## src/rtl/instr_fetch_pkg.sv

```systemverilog
// Shared processor definitions used by the fetch stage: fetch FSM states,
// instruction word width and the default reset PC.
package instr_fetch_pkg;

    localparam int INSTR_W          = 32;
    localparam int RESET_PC_DEFAULT = 0;

    typedef enum logic [1:0] {
        FETCH  = 2'd0,
        HOLD   = 2'd1,
        DRAIN  = 2'd2,
        HALTED = 2'd3
    } fetch_state_e;

endpackage

```

## src/rtl/instr_fetch.sv

```systemverilog
// Instruction fetch stage: owns the PC, fetches words over a req/ack handshake
// and holds the fetched word in the instruction register until consumed.
module instr_fetch
    import instr_fetch_pkg::*;
#(
    parameter int                ADDR_W   = 32,
    parameter logic [ADDR_W-1:0] RESET_PC = ADDR_W'(RESET_PC_DEFAULT)
) (
    input  logic               clk,
    input  logic               reset_n,
    output logic               imem_req,
    output logic [ADDR_W-1:0]  imem_addr,
    input  logic [INSTR_W-1:0] imem_rdata,
    input  logic               imem_ack,
    output logic [INSTR_W-1:0] ir,
    output logic [ADDR_W-1:0]  ir_pc,
    output logic               ir_valid,
    input  logic               ir_ready,
    input  logic               redirect,
    input  logic [ADDR_W-1:0]  redirect_pc,
    input  logic               halt,
    output logic [ADDR_W-1:0]  pc,
    output logic [31:0]        instr_count
);

    fetch_state_e       state_q, state_d;
    logic [ADDR_W-1:0]  pc_q, pc_d;
    logic [INSTR_W-1:0] ir_q, ir_d;
    logic [ADDR_W-1:0]  ir_pc_q, ir_pc_d;
    logic               ir_valid_q, ir_valid_d;
    logic               req_q, req_d;
    logic [31:0]        count_q, count_d;

    always_comb begin
        state_d    = state_q;
        pc_d       = pc_q;
        ir_d       = ir_q;
        ir_pc_d    = ir_pc_q;
        ir_valid_d = ir_valid_q;
        count_d    = count_q;

        // A consume is counted even when halt or redirect wins the cycle.
        if (ir_valid_q && ir_ready) begin
            count_d = count_q + 32'd1;
        end

        if (state_q != HALTED) begin
            if (halt) begin
                state_d    = HALTED;
                ir_valid_d = 1'b0;
            end else if (redirect) begin
                pc_d       = redirect_pc;
                ir_valid_d = 1'b0;
                case (state_q)
                    // Only a request actually on the bus leaves an ack to drain.
                    FETCH:   state_d = (req_q && !imem_ack) ? DRAIN : FETCH;
                    DRAIN:   state_d = imem_ack ? FETCH : DRAIN;
                    default: state_d = FETCH;
                endcase
            end else begin
                case (state_q)
                    FETCH: begin
                        if (imem_ack) begin
                            ir_d       = imem_rdata;
                            ir_pc_d    = pc_q;
                            ir_valid_d = 1'b1;
                            state_d    = HOLD;
                        end
                    end
                    HOLD: begin
                        if (ir_ready) begin
                            ir_valid_d = 1'b0;
                            pc_d       = pc_q + ADDR_W'(1);
                            state_d    = FETCH;
                        end
                    end
                    DRAIN: begin
                        if (imem_ack) begin
                            state_d = FETCH;
                        end
                    end
                    default: state_d = state_q;
                endcase
            end
        end

        // Request is registered so it stays low through reset and the first cycle after.
        req_d = (state_d == FETCH);
    end

    always_ff @(posedge clk or negedge reset_n) begin
        if (!reset_n) begin
            state_q    <= FETCH;
            pc_q       <= RESET_PC;
            ir_q       <= '0;
            ir_pc_q    <= '0;
            ir_valid_q <= 1'b0;
            req_q      <= 1'b0;
            count_q    <= '0;
        end else begin
            state_q    <= state_d;
            pc_q       <= pc_d;
            ir_q       <= ir_d;
            ir_pc_q    <= ir_pc_d;
            ir_valid_q <= ir_valid_d;
            req_q      <= req_d;
            count_q    <= count_d;
        end
    end

    assign imem_req    = req_q;
    assign imem_addr   = pc_q;
    assign ir          = ir_q;
    assign ir_pc       = ir_pc_q;
    assign ir_valid    = ir_valid_q;
    assign pc          = pc_q;
    assign instr_count = count_q;

endmodule

```

## config.mk

```make
export PLATFORM = asap7
export DESIGN_NAME = instr_fetch
export DESIGN_NICKNAME = d
export VERILOG_FILES = /design/src/rtl/instr_fetch_pkg.sv /design/src/rtl/instr_fetch.sv
export SDC_FILE = /design/constraint.sdc
export NUM_CORES = 1
export LEC_CHECK = 0
export ABC_AREA = 1
export ABC_CLOCK_PERIOD_IN_PS = 385
export BUFFER_PORTS_ARGS = -buffer_cell BUFx2_ASAP7_75t_R
export CORE_ASPECT_RATIO = 1.4
export CORE_MARGIN = 0.75
export CORE_UTILIZATION = 60
export CORNER = TC
export CTS_BUF_LIST = BUFx8_ASAP7_75t_R
export DETAILED_ROUTE_END_ITERATION = 10
export GPL_ROUTABILITY_DRIVEN = 0
export PLACE_DENSITY = 0.95
export SYNTH_ARGS = -nofsm -noshare
export SYNTH_HDL_FRONTEND = slang
export SYNTH_SLANG_ARGS = --single-unit
```

## constraint.sdc

```tcl
# times in ps, capacitances in fF
create_clock -name clk -period 385 [get_ports clk]
set_input_delay 96.25 -clock clk [delete_from_list [all_inputs] [get_ports clk]]
set_output_delay 96.25 -clock clk [all_outputs]
set_load 1 [all_outputs]
```

## asap7_excerpts/config.mk

```make
# Excerpt of asap7/config.mk
# A value set with ?= is a default, which the design's own settings replace.
export DONT_USE_CELLS          = *x1p*_ASAP7* *xp*_ASAP7*
export DONT_USE_CELLS          += SDF* ICG*
export IO_PLACER_H             ?= M4
export IO_PLACER_V             ?= M5
export MIN_ROUTING_LAYER       ?= M2
export MIN_CLK_ROUTING_LAYER   ?= M4
export MAX_ROUTING_LAYER       ?= M7
```

## asap7_excerpts/tech.lef

```lef
# Excerpt of asap7/lef/asap7_tech_1x_201209.lef
LAYER M1
  TYPE ROUTING ;
  DIRECTION VERTICAL ;
  PITCH 0.036 ;
  WIDTH 0.018 ;
END M1
LAYER M2
  TYPE ROUTING ;
  DIRECTION HORIZONTAL ;
  WIDTH 0.018 ;
  PITCH 0.045 0.036 ;
END M2
LAYER M3
  TYPE ROUTING ;
  DIRECTION VERTICAL ;
  PITCH 0.036 ;
  WIDTH 0.018 ;
END M3
LAYER M4
  TYPE ROUTING ;
  DIRECTION HORIZONTAL ;
  PITCH 0.048 ;
  WIDTH 0.024 ;
END M4
LAYER M5
  TYPE ROUTING ;
  DIRECTION VERTICAL ;
  PITCH 0.048 ;
  WIDTH 0.024 ;
END M5
LAYER M6
  TYPE ROUTING ;
  DIRECTION HORIZONTAL ;
  PITCH 0.064 ;
  WIDTH 0.032 ;
END M6
LAYER M7
  TYPE ROUTING ;
  DIRECTION VERTICAL ;
  PITCH 0.064 ;
  WIDTH 0.032 ;
  TYPE ROUTING ;
  DIRECTION VERTICAL ;
END M7
# Excerpt of asap7/lef/asap7sc7p5t_28_R_1x_220121a.lef
SITE asap7sc7p5t
  CLASS CORE ;
  SIZE 0.054 BY 0.270 ;
END asap7sc7p5t
```

## asap7_excerpts/setRC.tcl

```tcl
# Excerpt of asap7/setRC.tcl
# kohm/um and fF/um, for estimates until the routed wires are extracted.
set_layer_rc -layer M2 -resistance 4.62311E-02 -capacitance 1.84542E-01
set_layer_rc -layer M3 -resistance 3.63251E-02 -capacitance 1.53955E-01
set_layer_rc -layer M4 -resistance 2.03083E-02 -capacitance 1.89434E-01
set_layer_rc -layer M5 -resistance 1.93005E-02 -capacitance 1.71593E-01
set_layer_rc -layer M6 -resistance 1.18619E-02 -capacitance 1.76146E-01
set_layer_rc -layer M7 -resistance 1.25311E-02 -capacitance 1.47030E-01
set_wire_rc -signal -resistance 3.23151E-02 -capacitance 1.73323E-01
set_wire_rc -clock -resistance 5.13971E-02 -capacitance 1.44549E-01
```

## asap7_excerpts/cells.lib

```liberty
/* Parts of the Liberty data used for synthesis and timing (excerpt, values as in the source).
   Cells: for some kinds of gate, the type with the most instances after synthesis of the first run.
   It also covers part of the worst setup path after layout of the first run. Some of that path's
   arcs have their delay table, in full. All files have the units and conditions of the first. Other
   cells, attributes and tables are omitted. */
/* asap7/lib/NLDM/asap7sc7p5t_INVBUF_RVT_TT_nldm_220122.lib.gz */
library (asap7sc7p5t_INVBUF_RVT_TT_nldm_211120) {
  delay_model : table_lookup;
  capacitive_load_unit (1,ff);
  leakage_power_unit : "1pW";
  time_unit : "1ps";
  voltage_unit : "1V";
  nom_temperature : 25;
  nom_voltage : 0.7;
  operating_conditions (PVT_0P7V_25C) {
    process : 1;
    temperature : 25;
    voltage : 0.7;
  }
  lu_table_template (delay_template_7x7_x1) {
    variable_1 : input_net_transition;
    variable_2 : total_output_net_capacitance;
  }
  cell (BUFx2_ASAP7_75t_R) {
    area : 0.0729;
    pin (Y) {
      direction : output;
      function : "A";
      timing () {
        related_pin : "A";
        timing_sense : positive_unate;
        timing_type : combinational;
        cell_rise (delay_template_7x7_x1) {
          index_1 ("5, 10, 20, 40, 80, 160, 320");
          index_2 ("1.44, 2.88, 5.76, 11.52, 23.04, 46.08, 92.16");
          values ( \
            "17.1391, 20.4947, 26.5415, 38.1179, 60.9729, 106.576, 197.685", \
            "18.9382, 22.2233, 28.3809, 39.8884, 62.7182, 108.327, 199.436", \
            "22.2077, 25.515, 31.5351, 43.0399, 65.9169, 111.526, 202.637", \
            "27.6291, 31.04, 37.1229, 48.6769, 71.4952, 117.088, 208.215", \
            "34.9755, 38.488, 44.615, 56.2311, 79.1033, 124.755, 215.846", \
            "44.65, 48.4698, 54.6971, 66.3408, 89.2373, 135.164, 226.117", \
            "56.8816, 61.3067, 67.9985, 79.7046, 102.412, 148.057, 239.265" \
          );
        }
      }
    }
    pin (A) {
      direction : input;
      capacitance : 0.534279;
      rise_capacitance : 0.534279;
      fall_capacitance : 0.53423;
    }
  }
  cell (INVx1_ASAP7_75t_R) {
    area : 0.04374;
    leakage_power () {
      value : 51.1588;
    }
    pin (Y) {
      direction : output;
      function : "!A";
      timing () {
        related_pin : "A";
        timing_sense : negative_unate;
        timing_type : combinational;
        cell_rise (delay_template_7x7_x1) {
          index_1 ("5, 10, 20, 40, 80, 160, 320");
          index_2 ("0.72, 1.44, 2.88, 5.76, 11.52, 23.04, 46.08");
          values ( \
            "6.90715, 9.84125, 15.5755, 26.9756, 49.6911, 95.0852, 185.841", \
            "8.69936, 11.6159, 17.3129, 28.738, 51.4415, 96.774, 187.526", \
            "11.5932, 15.2686, 21.1646, 32.4575, 55.0418, 100.506, 191.151", \
            "15.6899, 20.6986, 28.2361, 39.9619, 62.513, 107.798, 198.791", \
            "21.0838, 28.1233, 38.7407, 54.3196, 77.9532, 123.03, 213.516", \
            "28.5652, 38.3047, 53.061, 74.7708, 106.1, 154.007, 243.749", \
            "38.8422, 52.0426, 72.259, 102.852, 146.785, 210.057, 305.864" \
          );
        }
      }
    }
    pin (A) {
      direction : input;
      capacitance : 0.619928;
      rise_capacitance : 0.619928;
      fall_capacitance : 0.619647;
    }
  }
}
/* asap7/lib/NLDM/asap7sc7p5t_SEQ_RVT_TT_nldm_220123.lib */
library (asap7sc7p5t_SEQ_RVT_TT_nldm_220123) {
  lu_table_template (delay_template_7x7) {
    variable_1 : input_net_transition;
    variable_2 : total_output_net_capacitance;
  }
  cell (DFFASRHQNx1_ASAP7_75t_R) {
    area : 0.37908;
    leakage_power () {
      value : 288.555;
    }
    pin (QN) {
      direction : output;
      function : "IQN";
      timing () {
        related_pin : "CLK";
        timing_sense : non_unate;
        timing_type : rising_edge;
        cell_fall (delay_template_7x7) {
          index_1 ("5, 10, 20, 40, 80, 160, 320");
          index_2 ("0.72, 1.44, 2.88, 5.76, 11.52, 23.04, 46.08");
          values ( \
            "52.3163, 58.133, 67.2161, 80.6453, 102.26, 141.037, 216.121", \
            "54.0278, 59.8579, 68.9454, 82.3745, 103.994, 142.767, 217.848", \
            "57.3852, 63.2169, 72.3062, 85.7377, 107.359, 146.133, 221.215", \
            "63.0432, 68.8819, 77.9739, 91.4094, 113.046, 151.79, 226.828", \
            "71.2421, 77.1001, 86.1947, 99.6339, 121.274, 160.028, 235.072", \
            "82.509, 88.3227, 97.4044, 110.844, 132.466, 171.227, 246.26", \
            "97.6352, 103.419, 112.47, 125.896, 147.549, 186.348, 261.403" \
          );
        }
      }
    }
    pin (CLK) {
      direction : input;
      capacitance : 0.462899;
      rise_capacitance : 0.462899;
      fall_capacitance : 0.461096;
    }
    pin (D) {
      direction : input;
      capacitance : 0.561679;
      rise_capacitance : 0.561679;
      fall_capacitance : 0.558755;
    }
    pin (RESETN) {
      direction : input;
      capacitance : 0.73979;
      rise_capacitance : 0.73979;
      fall_capacitance : 0.737324;
    }
    pin (SETN) {
      direction : input;
      capacitance : 1.07945;
      rise_capacitance : 1.07724;
      fall_capacitance : 1.07945;
    }
    ff (IQN,IQNN) {
      clear : "!SETN";
      clocked_on : "CLK";
      next_state : "!D";
      preset : "!RESETN";
    }
  }
}
/* asap7/lib/NLDM/asap7sc7p5t_SIMPLE_RVT_TT_nldm_211120.lib.gz */
library (asap7sc7p5t_SIMPLE_RVT_TT_nldm_211120) {
  cell (NAND2x1_ASAP7_75t_R) {
    area : 0.08748;
    leakage_power () {
      value : 91.2355;
    }
    pin (Y) {
      direction : output;
      function : "(!A) + (!B)";
    }
    pin (A) {
      direction : input;
      capacitance : 0.990183;
      rise_capacitance : 0.990183;
      fall_capacitance : 0.953971;
    }
    pin (B) {
      direction : input;
      capacitance : 0.990331;
      rise_capacitance : 0.988843;
      fall_capacitance : 0.990331;
    }
  }
  cell (NOR2x1_ASAP7_75t_R) {
    area : 0.08748;
    leakage_power () {
      value : 82.0628;
    }
    pin (Y) {
      direction : output;
      function : "(!A * !B)";
    }
    pin (A) {
      direction : input;
      capacitance : 1.00136;
      rise_capacitance : 0.963743;
      fall_capacitance : 1.00136;
    }
    pin (B) {
      direction : input;
      capacitance : 1.01718;
      rise_capacitance : 1.01718;
      fall_capacitance : 1.01471;
    }
  }
}
```

# After elaboration in Yosys (flattened, before gate mapping)
# Index checks and enable logic that the tools add are counted.
[word_totals] register_bits=132 in_bits=70 output_inout_bits=162 elab_cells=45
[op_classes] n_addsub=2 n_eq_ne=5 mux=18 bitwise=2 reduce_logical=11
[op_table] operator="two-way mux 32 bit" count=3
[op_table] operator="adder 32 x 1 -> 32 bit, second input constant" count=2
[op_table] operator="two-way mux 2 bit" count=8
[op_table] operator="!= test 4 bit, second input constant" count=2
[op_table] operator="AND reduction 4 bit" count=2
[op_table] operator="one-hot mux 2 bit (3 select lines)" count=1
[op_table] operator="AND reduction 5 bit" count=1
[op_table] operator="zero test 2 bit" count=2
[op_table] operator="two-way mux 1 bit" count=4
[op_table] operator="one-hot mux 2 bit (2 select lines)" count=1
[op_table] operator="nonzero test 2 bit" count=2
[op_table] operator="nonzero test 4 bit" count=1
[op_table] operator="equality test 2 x 1 -> 1 bit, second input constant" count=1
[op_table] operator="equality test 2 bit, second input constant" count=1
[op_table] operator="logical AND 1 bit" count=2
[op_table] operator="!= test 2 bit, second input constant" count=1
[op_table] operator="NOT 1 bit" count=2
[op_table] operator="one-hot mux 1 bit (2 select lines)" count=1
[op_table] operator="zero test 1 bit" count=1

# Depth between registers and ports, before layout
# Gate-level depths: netlist of the first run.
[logic_depth] word_depth=8 mapped_depth=9 depth_no_buf=8

# Worst setup path before layout of the first run
# Ideal clock, no wire load.
[synth_timing] path_type="input to register" start="in halt" end="reg ir_valid_q, in the netlist ir_valid" setup_ps=28.2 arrival_ps=239.9 required_time_ps=356.8 path_slack_ps=116.9 stages=6 path_buffers=2 path_cell_list="INVx1 -> AND5x2 -> BUFx3 -> BUFx2 -> INVx1 -> OAI21x1"
[synth_via] elab_chain_len=2 word_cells_on_any_way=5 classes_between="eq/ne: 2; mux: 1; reduce/logical: 2"
[synth_rtl] item="start, declared" line="instr_fetch.sv:21" rtl="input logic halt,"
[synth_rtl] item="!= test 4 bit (no source line) / nonzero test 4 bit (equally long branches)"
[synth_rtl] item="AND reduction 4 bit (no source line)"
[synth_rtl] item="end signal, assigned" line="instr_fetch.sv:105" rtl="ir_valid_q <= ir_valid_d;"
[synth_rtl] item="end, declared" line="instr_fetch.sv:30" rtl="logic ir_valid_q, ir_valid_d;"
# Several ways; a longest one is shown, not always the timed one.
# A chain may end at the register's enable or synchronous reset.

# Final worst setup path of the first run
[layout_timing] start="reg pc_q[16], in the netlist imem_addr[16]" end="out imem_addr[16]"
[layout_lines] item="start, declared" line="instr_fetch.sv:27" rtl="logic [ADDR_W-1:0] pc_q, pc_d;"
[layout_lines] item="start signal, assigned" line="instr_fetch.sv:102" rtl="pc_q <= pc_d;"
[layout_lines] item="end, declared" line="instr_fetch.sv:12" rtl="output logic [ADDR_W-1:0] imem_addr,"
# No word-level cell between the ends.

# Cells and area after synthesis of the first run, for the excerpt's cell types
[synth_cell_usage] cell="NOR2x1" count=156 area_um2=13.647
[synth_cell_usage] cell="INVx1" count=144 area_um2=6.299
[synth_cell_usage] cell="DFFASRHQNx1" count=132 area_um2=50.039
[synth_cell_usage] cell="NAND2x1" count=98 area_um2=8.573
[synth_cell_usage] cell="BUFx2" count=45 area_um2=3.280
[synth_cell_usage] cell="types not in the excerpt (32)" count=339 area_um2=37.441
[synth_cell_usage] cell="all cells" count=914 area_um2=119.279

# Worst setup path after layout of the first run, arc by arc
# With extracted wires. A load is pins plus wire; the timer also models wire resistance, so a delay can differ from the table's value at that load.
[layout_path_start] path_type="register to output" launch_clock_arrival_ps=61.9
[layout_arcs] cell="DFFASRHQNx1" pins="CLK to QN" edges="rise to fall" wire_delay_in_ps=0.0 input_transition_ps=15.4 fanout=6 output_load_fF=6.45 cell_delay_ps=86.4
[layout_arcs] cell="INVx1" pins="A to Y" edges="fall to rise" wire_delay_in_ps=0.8 input_transition_ps=63.0 fanout=3 output_load_fF=2.64 cell_delay_ps=32.5
[layout_arcs] cell="BUFx2" pins="A to Y" edges="rise to rise" wire_delay_in_ps=0.5 input_transition_ps=39.0 fanout=1 output_load_fF=1.15 cell_delay_ps=26.7
[layout_capture] arrival_ps=208.8 required_time_ps=288.8 path_slack_ps=79.9

==> results.ini, run 1 <==
[detailed_routing]
post_drt_via_cell_ratio = 6.40
routedLengthm2_um = 738
routedWlPerCell_um = 1.84
via_count = 8800
drt-initial-drc-count = 168
postRouteWirelength_mm = 2.53
drtPass1Iterations = 3
m3RoutedLength_mm = 1.40
detailroute.wirelength.m4_um = 237
route.antenna.remaining_nets = 0
drc = 0

[final_layout]
antennaDiodeCount = 0
layout-area-overhead-vs-synth_pct = 21.9
final_core_util_pct = 74.3
final_net_count = 1311
final_common_cell = BUFx2
share_of_cells_above_drive_strength_1_pct = 29.3
post-route-cell-area_um2 = 145
final_cell_mix = 230 x BUFx2, 156 x NOR2x1, 144 x INVx1
filler_instances = 938
instances_no_fill = 1376

[worst_setup_path]
critical_path_class = flip-flop to primary output
cp_max_fanout = 6
worst-endpoint-arrival_ps = 209
rr_worst_depth = 7
r2r_slack_ps = 89
reg2reg_to = imem_addr[0]$_DFFE_PN0P_
worstSetupEndpoint = imem_addr[16]
cp-end-kind = primary output
crit_path_start = imem_addr[16]$_DFFE_PN0P_
rr_startpoint = state_q[0]$_DFF_PN0_
timing.critical_path.from_type = flip-flop
critical_path_required_ps = 289

[clocking]
cts_setup_buffers = 0
tritoncts = built
longest_clk_path_bufs = 2
postCtsResizedCells = 0
cts_root_buffer = BUFx8
reg_clk_slew_reported_paths_ps = 15
worst_skew_pair.late_latency_ps = 65
post_cts_hold_buffer_count = 0
htree_num_levels = 4
cts.sink_count = 132
cts-buffers-inserted = 17

[die]
core_region_area_um2 = 196
fp-row-count = 61
design.die.area_um2 = 244
effective_utilization_at_floorplan_pct = 61.0
design.portCount = 232
dieWidth_um = 13.4
floorplan.die.height_um = 18.2

[placement]
dpl.hpwl_mm = 1.98
place.detailed.instances = 1344
port_buffers = 231
pre_cts_slack_ps = 53.8
area_after_dpl_um2 = 141

[timing]
fmax_ghz = 3.28
finalClockSkew_ps = 5.91
setup-tns-final_ps = 0
tightest_slew_ps = 199
crit_share_post_route_pct = 79.2
drv_slew = 0
min_period_ps = 305
final_hold_viol_count = 0
grt_setup_unrepaired = false
report.final.setup_viol = 0
hold_slack_ps = 47.7
setup_ws_ps = 79.9
relSlewSlack_pct = 37.9

[global_route]
globalRoute.totalOverflow = 0
grt_first_pass_wirelength_mm = 4.04
maximum_number_of_pins_on_one_net_before_global_route_repair = 90
first_global_vias = 8602
gr-usage-all-layers_pct = 13.0

[logic_synthesis]
postSynthCellCount = 914
post_synth_instance_area_um2 = 119
synth_seq_cells = 132
synth_async_sr_flop_share_pct = 100
synth_seq_area_share_pct = 42.0
yosys.cell_types.count = 37
synth_ff_type = DFFASRHQNx1
synth.avg_cell_area_um2 = 0.131
yosys_warnings = 1

[run]
maxCapViolations = 0

[power_and_ir_drop]
p_leak_nw = 122
fin_total_pwr_mw = 0.868
peakVddDrop_uv = 3270
powerDensity_nw_per_um2 = 5970

[worst_hold_path]
min-delay-path-class = primary input to async pin

[status]
outcome = completed

-- synth_stat cells, types with 2 or more instances --
cell type    instances  area [um^2]
NOR3x1               4        0.642
AOI22x1              2        0.292
AO31x2               2        0.467
OAI21x1             62         7.23
AO21x1              92         8.05
INVx1              144         6.30
OR2x2               10        0.875
XOR2x2              24         3.85
OAI22x1              6        0.875
NAND3x1              3        0.481
NAND2x1             98         8.57
INVx2                6        0.350
INVx3                2        0.146
AOI21x1             27         3.15
NOR2x2               8         1.17
AND2x2              14         1.22
OR4x1                2        0.204
NOR2x1             156         13.6
BUFx3                7        0.612
OR2x4                2        0.233
OR3x1                3        0.262
NAND2x2              9         1.31
DFFASRHQNx1        132         50.0
BUFx6f               7         1.02
AND3x1              21         1.84
OA21x2              16         1.63
BUFx2               45         3.28
-- flip-flops by register name, indices dropped and copies added (netlist names) --
register and cells:
ir_pc 32, imem_addr 32, ir_valid 1, imem_req 1, state_q 2, instr_count 32
ir 32
-- logic make-up after synthesis --
family | share of synthesized area, %
other | 0.0367
and+or+nand+nor | 26.0
xor gates and xnor gates | 3.23
DFF | 42.0
buffers and inverters | 10.2
AOI/OAI and AO/OA | 18.6
-- worst min path at each step --
| stage | from | to | slack (ps) |
|---|---|---|---|
| after global routing | reset_n | ir[10]$_DFFE_PN0P_ | 46 |
| after global placement | instr_count[30]$_DFFE_PN0P_ | instr_count[30]$_DFFE_PN0P_ | 56 |
| final | reset_n | ir[10]$_DFFE_PN0P_ | 48 |
| after detailed placement | instr_count[30]$_DFFE_PN0P_ | instr_count[30]$_DFFE_PN0P_ | 57 |
| after CTS | reset_n | ir[10]$_DFFE_PN0P_ | 49 |
| after floorplan | instr_count[30]$_DFFE_PN0P_ | instr_count[30]$_DFFE_PN0P_ | 55 |
-- power breakdown --
part	internal [mW]	total [mW]	switching (mW)
Clock	0.180	0.342	0.163
Combinational	0.0668	0.155	0.0884
Sequential	0.344	0.370	0.0259
-- metal layers --
metal | vias up | part of all wire (%) | GRT usage, %
M6 | 0 | 0 | 0
M2 | 4692 | 29 | 25.1
M1 | 3324 | - | -
M7 | - | 0 | 0
M5 | 0 | 6.2 | 5.06
M4 | 166 | 9.4 | 3.43
M3 | 618 | 55 | 29.8
-- layout make-up --
class	instances	area, um^2	share of cell area [%]
multi-input combinational	567	57.1	39.2
sequential	132	50.0	34.4
timing repair buffer	239	17.9	12.3
inverter	152	6.79	4.67
tie	132	5.77	3.97
tap	122	3.56	2.45
clock buffer	19	3.32	2.29
clock inverter	13	1.01	0.692
-- worst max-delay path, cell delays in order, from the launching register on --
cell and delay (ps):
DFFASRHQNx1 86, INVx1 33, BUFx2 27
(Power assumes the default switching activity.)
==> run 2: changes to the inputs <==
ABC_CLOCK_PERIOD_IN_PS = 309   (was 385)
CORE_UTILIZATION = 56   (was 60)
PLACE_DENSITY = 0.9   (was 0.95)
clock period = 309 ps   (was 385 ps; I/O delays follow)
==> run 2 against run 1 <==
Cell count up 0.80%. Sequential power grew 25%. Routed wire length grew 1.1%. Clock-buffer cell count did not move. Non-clock buffer count rose by 7. Total power increased by 25%. Clock power up 25%. First-iteration DRC count up 16%. Critical path type unchanged. Largest cell class unchanged.
==> results.ini, run 2 (synthesized netlist as in run 1, its figures left out) <==
[final_layout]
final_cell_mix = 230 x BUFx2, 156 x NOR2x1, 144 x INVx1
antennaDiodeCount = 0
multiInputGateArea_um2 = 57.1
layout.area.seq_um2 = 50.0
filler_instances = 1119
final_common_cell = BUFx2
layout-area-overhead-vs-synth_pct = 22.8
final_net_count = 1318
share_of_cells_above_drive_strength_1_pct = 29.7

[worst_setup_path]
cp_top_family = flip-flops
critical_path_class = flip-flop to primary output
cp_max_fanout = 4
timing.critical_path.from_type = flip-flop
crit_path_buffers_inverters = 3
cp-end-kind = primary output
critical_path_required_ps = 232
list_of_cells_traversed_by_the_critical_path = BUFx3 -> INVx1 -> BUFx2
worst-endpoint-arrival_ps = 218
crit_slowest_cell = DFFASRHQNx1
cp_slowest_stage_delay_ps = 78

[power_and_ir_drop]
powerDensity_nw_per_um2 = 7420
power_switching_share_pct = 32.2
p_leak_nw = 124
sequentialPowerShare_pct = 42.5
peakVddDrop_uv = 4610
power_frac_comb_pct = 18.0
pwr-share-clk_pct = 39.5
p_int_mw = 0.737
p_sw_mw = 0.350

[detailed_routing]
drc = 0
detailroute.wirelength.m4_um = 232
m3RoutedLength_mm = 1.40
routedLengthm2_um = 765
drtPass1Iterations = 3
routedWlPerCell_um = 1.84
postRouteWirelength_mm = 2.56
drt-initial-drc-count = 195
via_count = 8775
route.antenna.remaining_nets = 0
post_drt_via_cell_ratio = 6.33

[timing]
grt_setup_unrepaired = false
setup-tns-final_ps = 0
crit_share_post_route_pct = 95.7
hold_slack_ps = 23.1
final_hold_viol_count = 0
finalClockSkew_ps = 4.15
relSlewSlack_pct = 66.0
fmax_ghz = 3.38
drv_slew = 0
min_period_ps = 296
report.final.setup_viol = 0
tightest_slew_ps = 109

[global_route]
gr-usage-all-layers_pct = 12.3
grt_first_pass_wirelength_mm = 4.09
globalRoute.totalOverflow = 0
maximum_number_of_pins_on_one_net_before_global_route_repair = 57
first_global_vias = 8592

[clocking]
postCtsResizedCells = 0
htree_num_levels = 4
cts.sink_count = 132
cts_setup_buffers = 0
longest_clk_path_bufs = 2
worst_skew_pair.late_latency_ps = 63
cts_root_buffer = BUFx8
tritoncts = built
cts-buffers-inserted = 17
post_cts_hold_buffer_count = 0
reg_clk_slew_reported_paths_ps = 16

[worst_hold_path]
min-delay-path-class = primary input to async pin

[die]
design.portCount = 232
fp-row-count = 63
effective_utilization_at_floorplan_pct = 57.0
core_region_area_um2 = 209
dieWidth_um = 13.8
design.die.area_um2 = 260
floorplan.die.height_um = 18.8

[run]
maxCapViolations = 0

[status]
outcome = completed

[placement]
dpl.hpwl_mm = 2.00
port_buffers = 231

run 2: cell types whose count changed in the layout (fill, tap and decap cells not counted):
cell,delta
INVx5,-1
INVx6,+2
BUFx10,+1
INVx4,-2
BUFx3,+3
BUFx6f,+3
INVx2,+2
INVx3,-1
run 2: per-layer routing:
metal  track usage, %  vias up  part of all wire (%)
M7                  0        -                     0
M2               23.8     4695                    30
M4               3.25      166                   9.1
M6                  0        0                     0
M5               4.89        0                   6.1
M3               27.8      576                    55
M1                  -     3338                     -
run 2: final cells by class:
cell class,count,area share [%]
Sequential cell,132,34.2
Tap cell,126,2.51
Timing Repair Buffer,246,12.8
Multi-Input combinational cell,567,39.0
Clock buffer,19,2.27
Clock inverter,13,0.687
Inverter,152,4.64
Tie cell,132,3.94
run 2: worst paths after layout:
path / slack, ps / from / depth (start not counted) / end
worst max-delay path: 13 / imem_addr[16]$_DFFE_PN0P_ / 3 / imem_addr[16]
worst min-delay path: 23 / reset_n / 1 / ir[16]$_DFFE_PN0P_
worst max register to register: 22 / imem_addr[9]$_DFFE_PN0P_ / 8 / imem_addr[20]$_DFFE_PN0P_
worst min register to register: 57 / instr_count[30]$_DFFE_PN0P_ / 1 / instr_count[30]$_DFFE_PN0P_
max in group asynchronous: 190 / reset_n / 2 / imem_addr[5]$_DFFE_PN0P_
min in group clk: 34 / imem_rdata[31] / 2 / ir[31]$_DFFE_PN0P_
run 2: power groups by stage:
stage               logic (mW)  registers [mW]  clock network, mW
finish                   0.196           0.462              0.429
detailed placement       0.194           0.471                  0
global route             0.206           0.463              0.451
CTS                      0.195           0.462              0.434
floorplan                0.133           0.467                  0
global placement         0.192           0.471                  0
run 2: stage by stage:
step	util [%]	setup WS, ps	instances	instance area (um^2)	power, mW
2_1_floorplan	-	54.9	1045	125	0.600
3_3_place_gp	67.9	26.8	1355	142	0.663
3_5_place_dp	67.9	24.5	1355	142	0.665
4_1_cts	69.9	14.3	1387	146	1.09
5_1_grt	69.9	6.97	1387	146	1.12
6_report	69.9	13.4	1387	146	1.09
==> run 3: changes to the inputs <==
ABC_CLOCK_PERIOD_IN_PS = unset   (was 309)
CELL_PAD_IN_SITES_DETAIL_PLACEMENT = 1   (was unset)
CELL_PAD_IN_SITES_GLOBAL_PLACEMENT = 2   (was unset)
CORE_UTILIZATION = 35   (was 56)
HOLD_SLACK_MARGIN = 2.0   (was unset)
PLACE_DENSITY = 0.89   (was 0.9)
==> run 3 against run 2 <==
Largest power group unchanged. Clock-buffer cell count increased by 1. First-iteration DRC count decreased by 48%. Via count decreased by 0.24%. Die area increased by 54%. Hold slack got worse by 16 ps. Cell count increased by 3.3%. Largest cell class unchanged. Total power increased by 0.11%. Sequential share of layout area decreased by 0.44 points.
==> results.ini, run 3 (synthesized netlist as in run 1, its figures left out) <==
[status]
outcome = completed

[die]
core_region_area_um2 = 336
design.portCount = 232
floorplan.die.height_um = 23.3
design.die.area_um2 = 399
fp-row-count = 80
effective_utilization_at_floorplan_pct = 35.5
dieWidth_um = 17.1

[clocking]
cts-buffers-inserted = 17
post_cts_hold_buffer_count = 0
cts.sink_count = 132
postCtsResizedCells = 0
reg_clk_slew_reported_paths_ps = 17
tritoncts = built
longest_clk_path_bufs = 2
cts_setup_buffers = 0
cts_root_buffer = BUFx8
worst_skew_pair.late_latency_ps = 65
htree_num_levels = 4

[power_and_ir_drop]
powerDensity_nw_per_um2 = 7330
peakVddDrop_uv = 2790
pwr-share-clk_pct = 39.5
p_int_mw = 0.744
p_sw_mw = 0.344
sequentialPowerShare_pct = 42.4
power_frac_comb_pct = 18.1
p_leak_nw = 126
power_switching_share_pct = 31.6

[final_layout]
final_cell_mix = 230 x BUFx2, 156 x NOR2x1, 146 x INVx1
post-route-cell-area_um2 = 148
share_of_cells_above_drive_strength_1_pct = 30.2
final_net_count = 1331
layout-area-overhead-vs-synth_pct = 24.4
antennaDiodeCount = 0
instances_no_fill = 1433
final_common_cell = BUFx2
final_core_util_pct = 44.2

[worst_setup_path]
rr_worst_depth = 7
critical_path_class = flip-flop to primary output
crit_slowest_cell = DFFASRHQNx1
worst-endpoint-arrival_ps = 215
cp_slowest_stage_delay_ps = 79
critical_path_required_ps = 232
cp_top_family = flip-flops
reg2reg_to = instr_count[18]$_DFFE_PN0P_
timing.critical_path.from_type = flip-flop
cp_max_fanout = 5
cp-end-kind = primary output
crit_path_buffers_inverters = 2
r2r_slack_ps = 30
list_of_cells_traversed_by_the_critical_path = INVx1 -> BUFx2
rr_startpoint = instr_count[12]$_DFFE_PN0P_

[detailed_routing]
drt-initial-drc-count = 101
post_drt_via_cell_ratio = 6.11
postRouteWirelength_mm = 2.95
routedWlPerCell_um = 2.06
drc = 0
drtPass1Iterations = 3
route.antenna.remaining_nets = 0
via_count = 8754

[timing]
relSlewSlack_pct = 23.5
tightest_slew_ps = 245
crit_share_post_route_pct = 94.5
min_period_ps = 292
drv_slew = 0
finalClockSkew_ps = 5.20
setup-tns-final_ps = 0
report.final.setup_viol = 0
grt_setup_unrepaired = false
setup_ws_ps = 17.1
fmax_ghz = 3.43
final_hold_viol_count = 0

[global_route]
grt_first_pass_wirelength_mm = 4.58
globalRoute.totalOverflow = 0
first_global_vias = 8869
maximum_number_of_pins_on_one_net_before_global_route_repair = 87
gr-usage-all-layers_pct = 9.06

[placement]
port_buffers = 231
area_after_dpl_um2 = 144
dpl.hpwl_mm = 2.31
pre_cts_slack_ps = 22.9
place.detailed.instances = 1402

[run]
maxCapViolations = 0

[worst_hold_path]
min-delay-path-class = primary input to async pin

[run 3: changes by cell type in the layout (fill, tap and decap cells not counted), sizes merged]
cell,previous run,this run
BUF,265,279
INV,165,163
[run 3: worst register-to-register path, stage by stage (launching register included)]
cell         delay, ps
DFFASRHQNx1         76
NOR2x1              31
NAND2x1             28
NOR2x1              27
NAND2x1             29
NOR2x1              17
XOR2x2              35
AO21x1              18
[run 3: layout make-up]
cell class / instances / area [um^2]
Fill cell: 2289 / 188
Clock buffer: 20 / 3.50
Clock inverter: 11 / 0.744
Inverter: 152 / 6.79
Tap cell: 160 / 4.67
Multi-Input combinational cell: 567 / 57.1
Timing Repair Buffer: 259 / 19.8
Sequential cell: 132 / 50.0
Tie cell: 132 / 5.77
[run 3: through the flow]
| stage | total power, mW | hold WS (ps) |
|---|---|---|
| floorplan | 0.600 | 54.8 |
| global placement | 0.667 | 56.6 |
| detailed placement | 0.669 | 58.2 |
| CTS | 1.10 | 3.18 |
| global route | 1.13 | 2.04 |
| finish | 1.09 | 7.55 |
[run 3: metal layers]
layer / GRT usage (%) / vias to the layer above / wire length (um)
M7: 0 / - / 0
M6: 0 / 0 / 0
M1: - / 3363 / -
M4: 2.86 / 135 / 192
M5: 3.22 / 0 / 140
M3: 20.4 / 423 / 1580
M2: 17.5 / 4833 / 1030
[run 3: worst max path at each step]
stage	from	end	slack [ps]	cells after the start
after floorplan	instr_count[4]$_DFFE_PN0P_	instr_count[23]$_DFFE_PN0P_	55	7
final	imem_addr[24]$_DFFE_PN0P_	pc[24]	17	2
after CTS	imem_addr[24]$_DFFE_PN0P_	pc[24]	10	2
after global routing	imem_addr[24]$_DFFE_PN0P_	pc[24]	6	2
after global placement	ir_ready	imem_addr[0]$_DFFE_PN0P_	28	7
after detailed placement	halt	imem_addr[27]$_DFFE_PN0P_	23	8
[run 3: power by group through the flow]
stage | registers [mW] | clock network [mW] | logic (mW)
3_3_place_gp | 0.470 | 0 | 0.197
6_report | 0.461 | 0.430 | 0.197
5_1_grt | 0.463 | 0.454 | 0.209
3_5_place_dp | 0.471 | 0 | 0.198
4_1_cts | 0.461 | 0.439 | 0.199
2_1_floorplan | 0.467 | 0 | 0.133
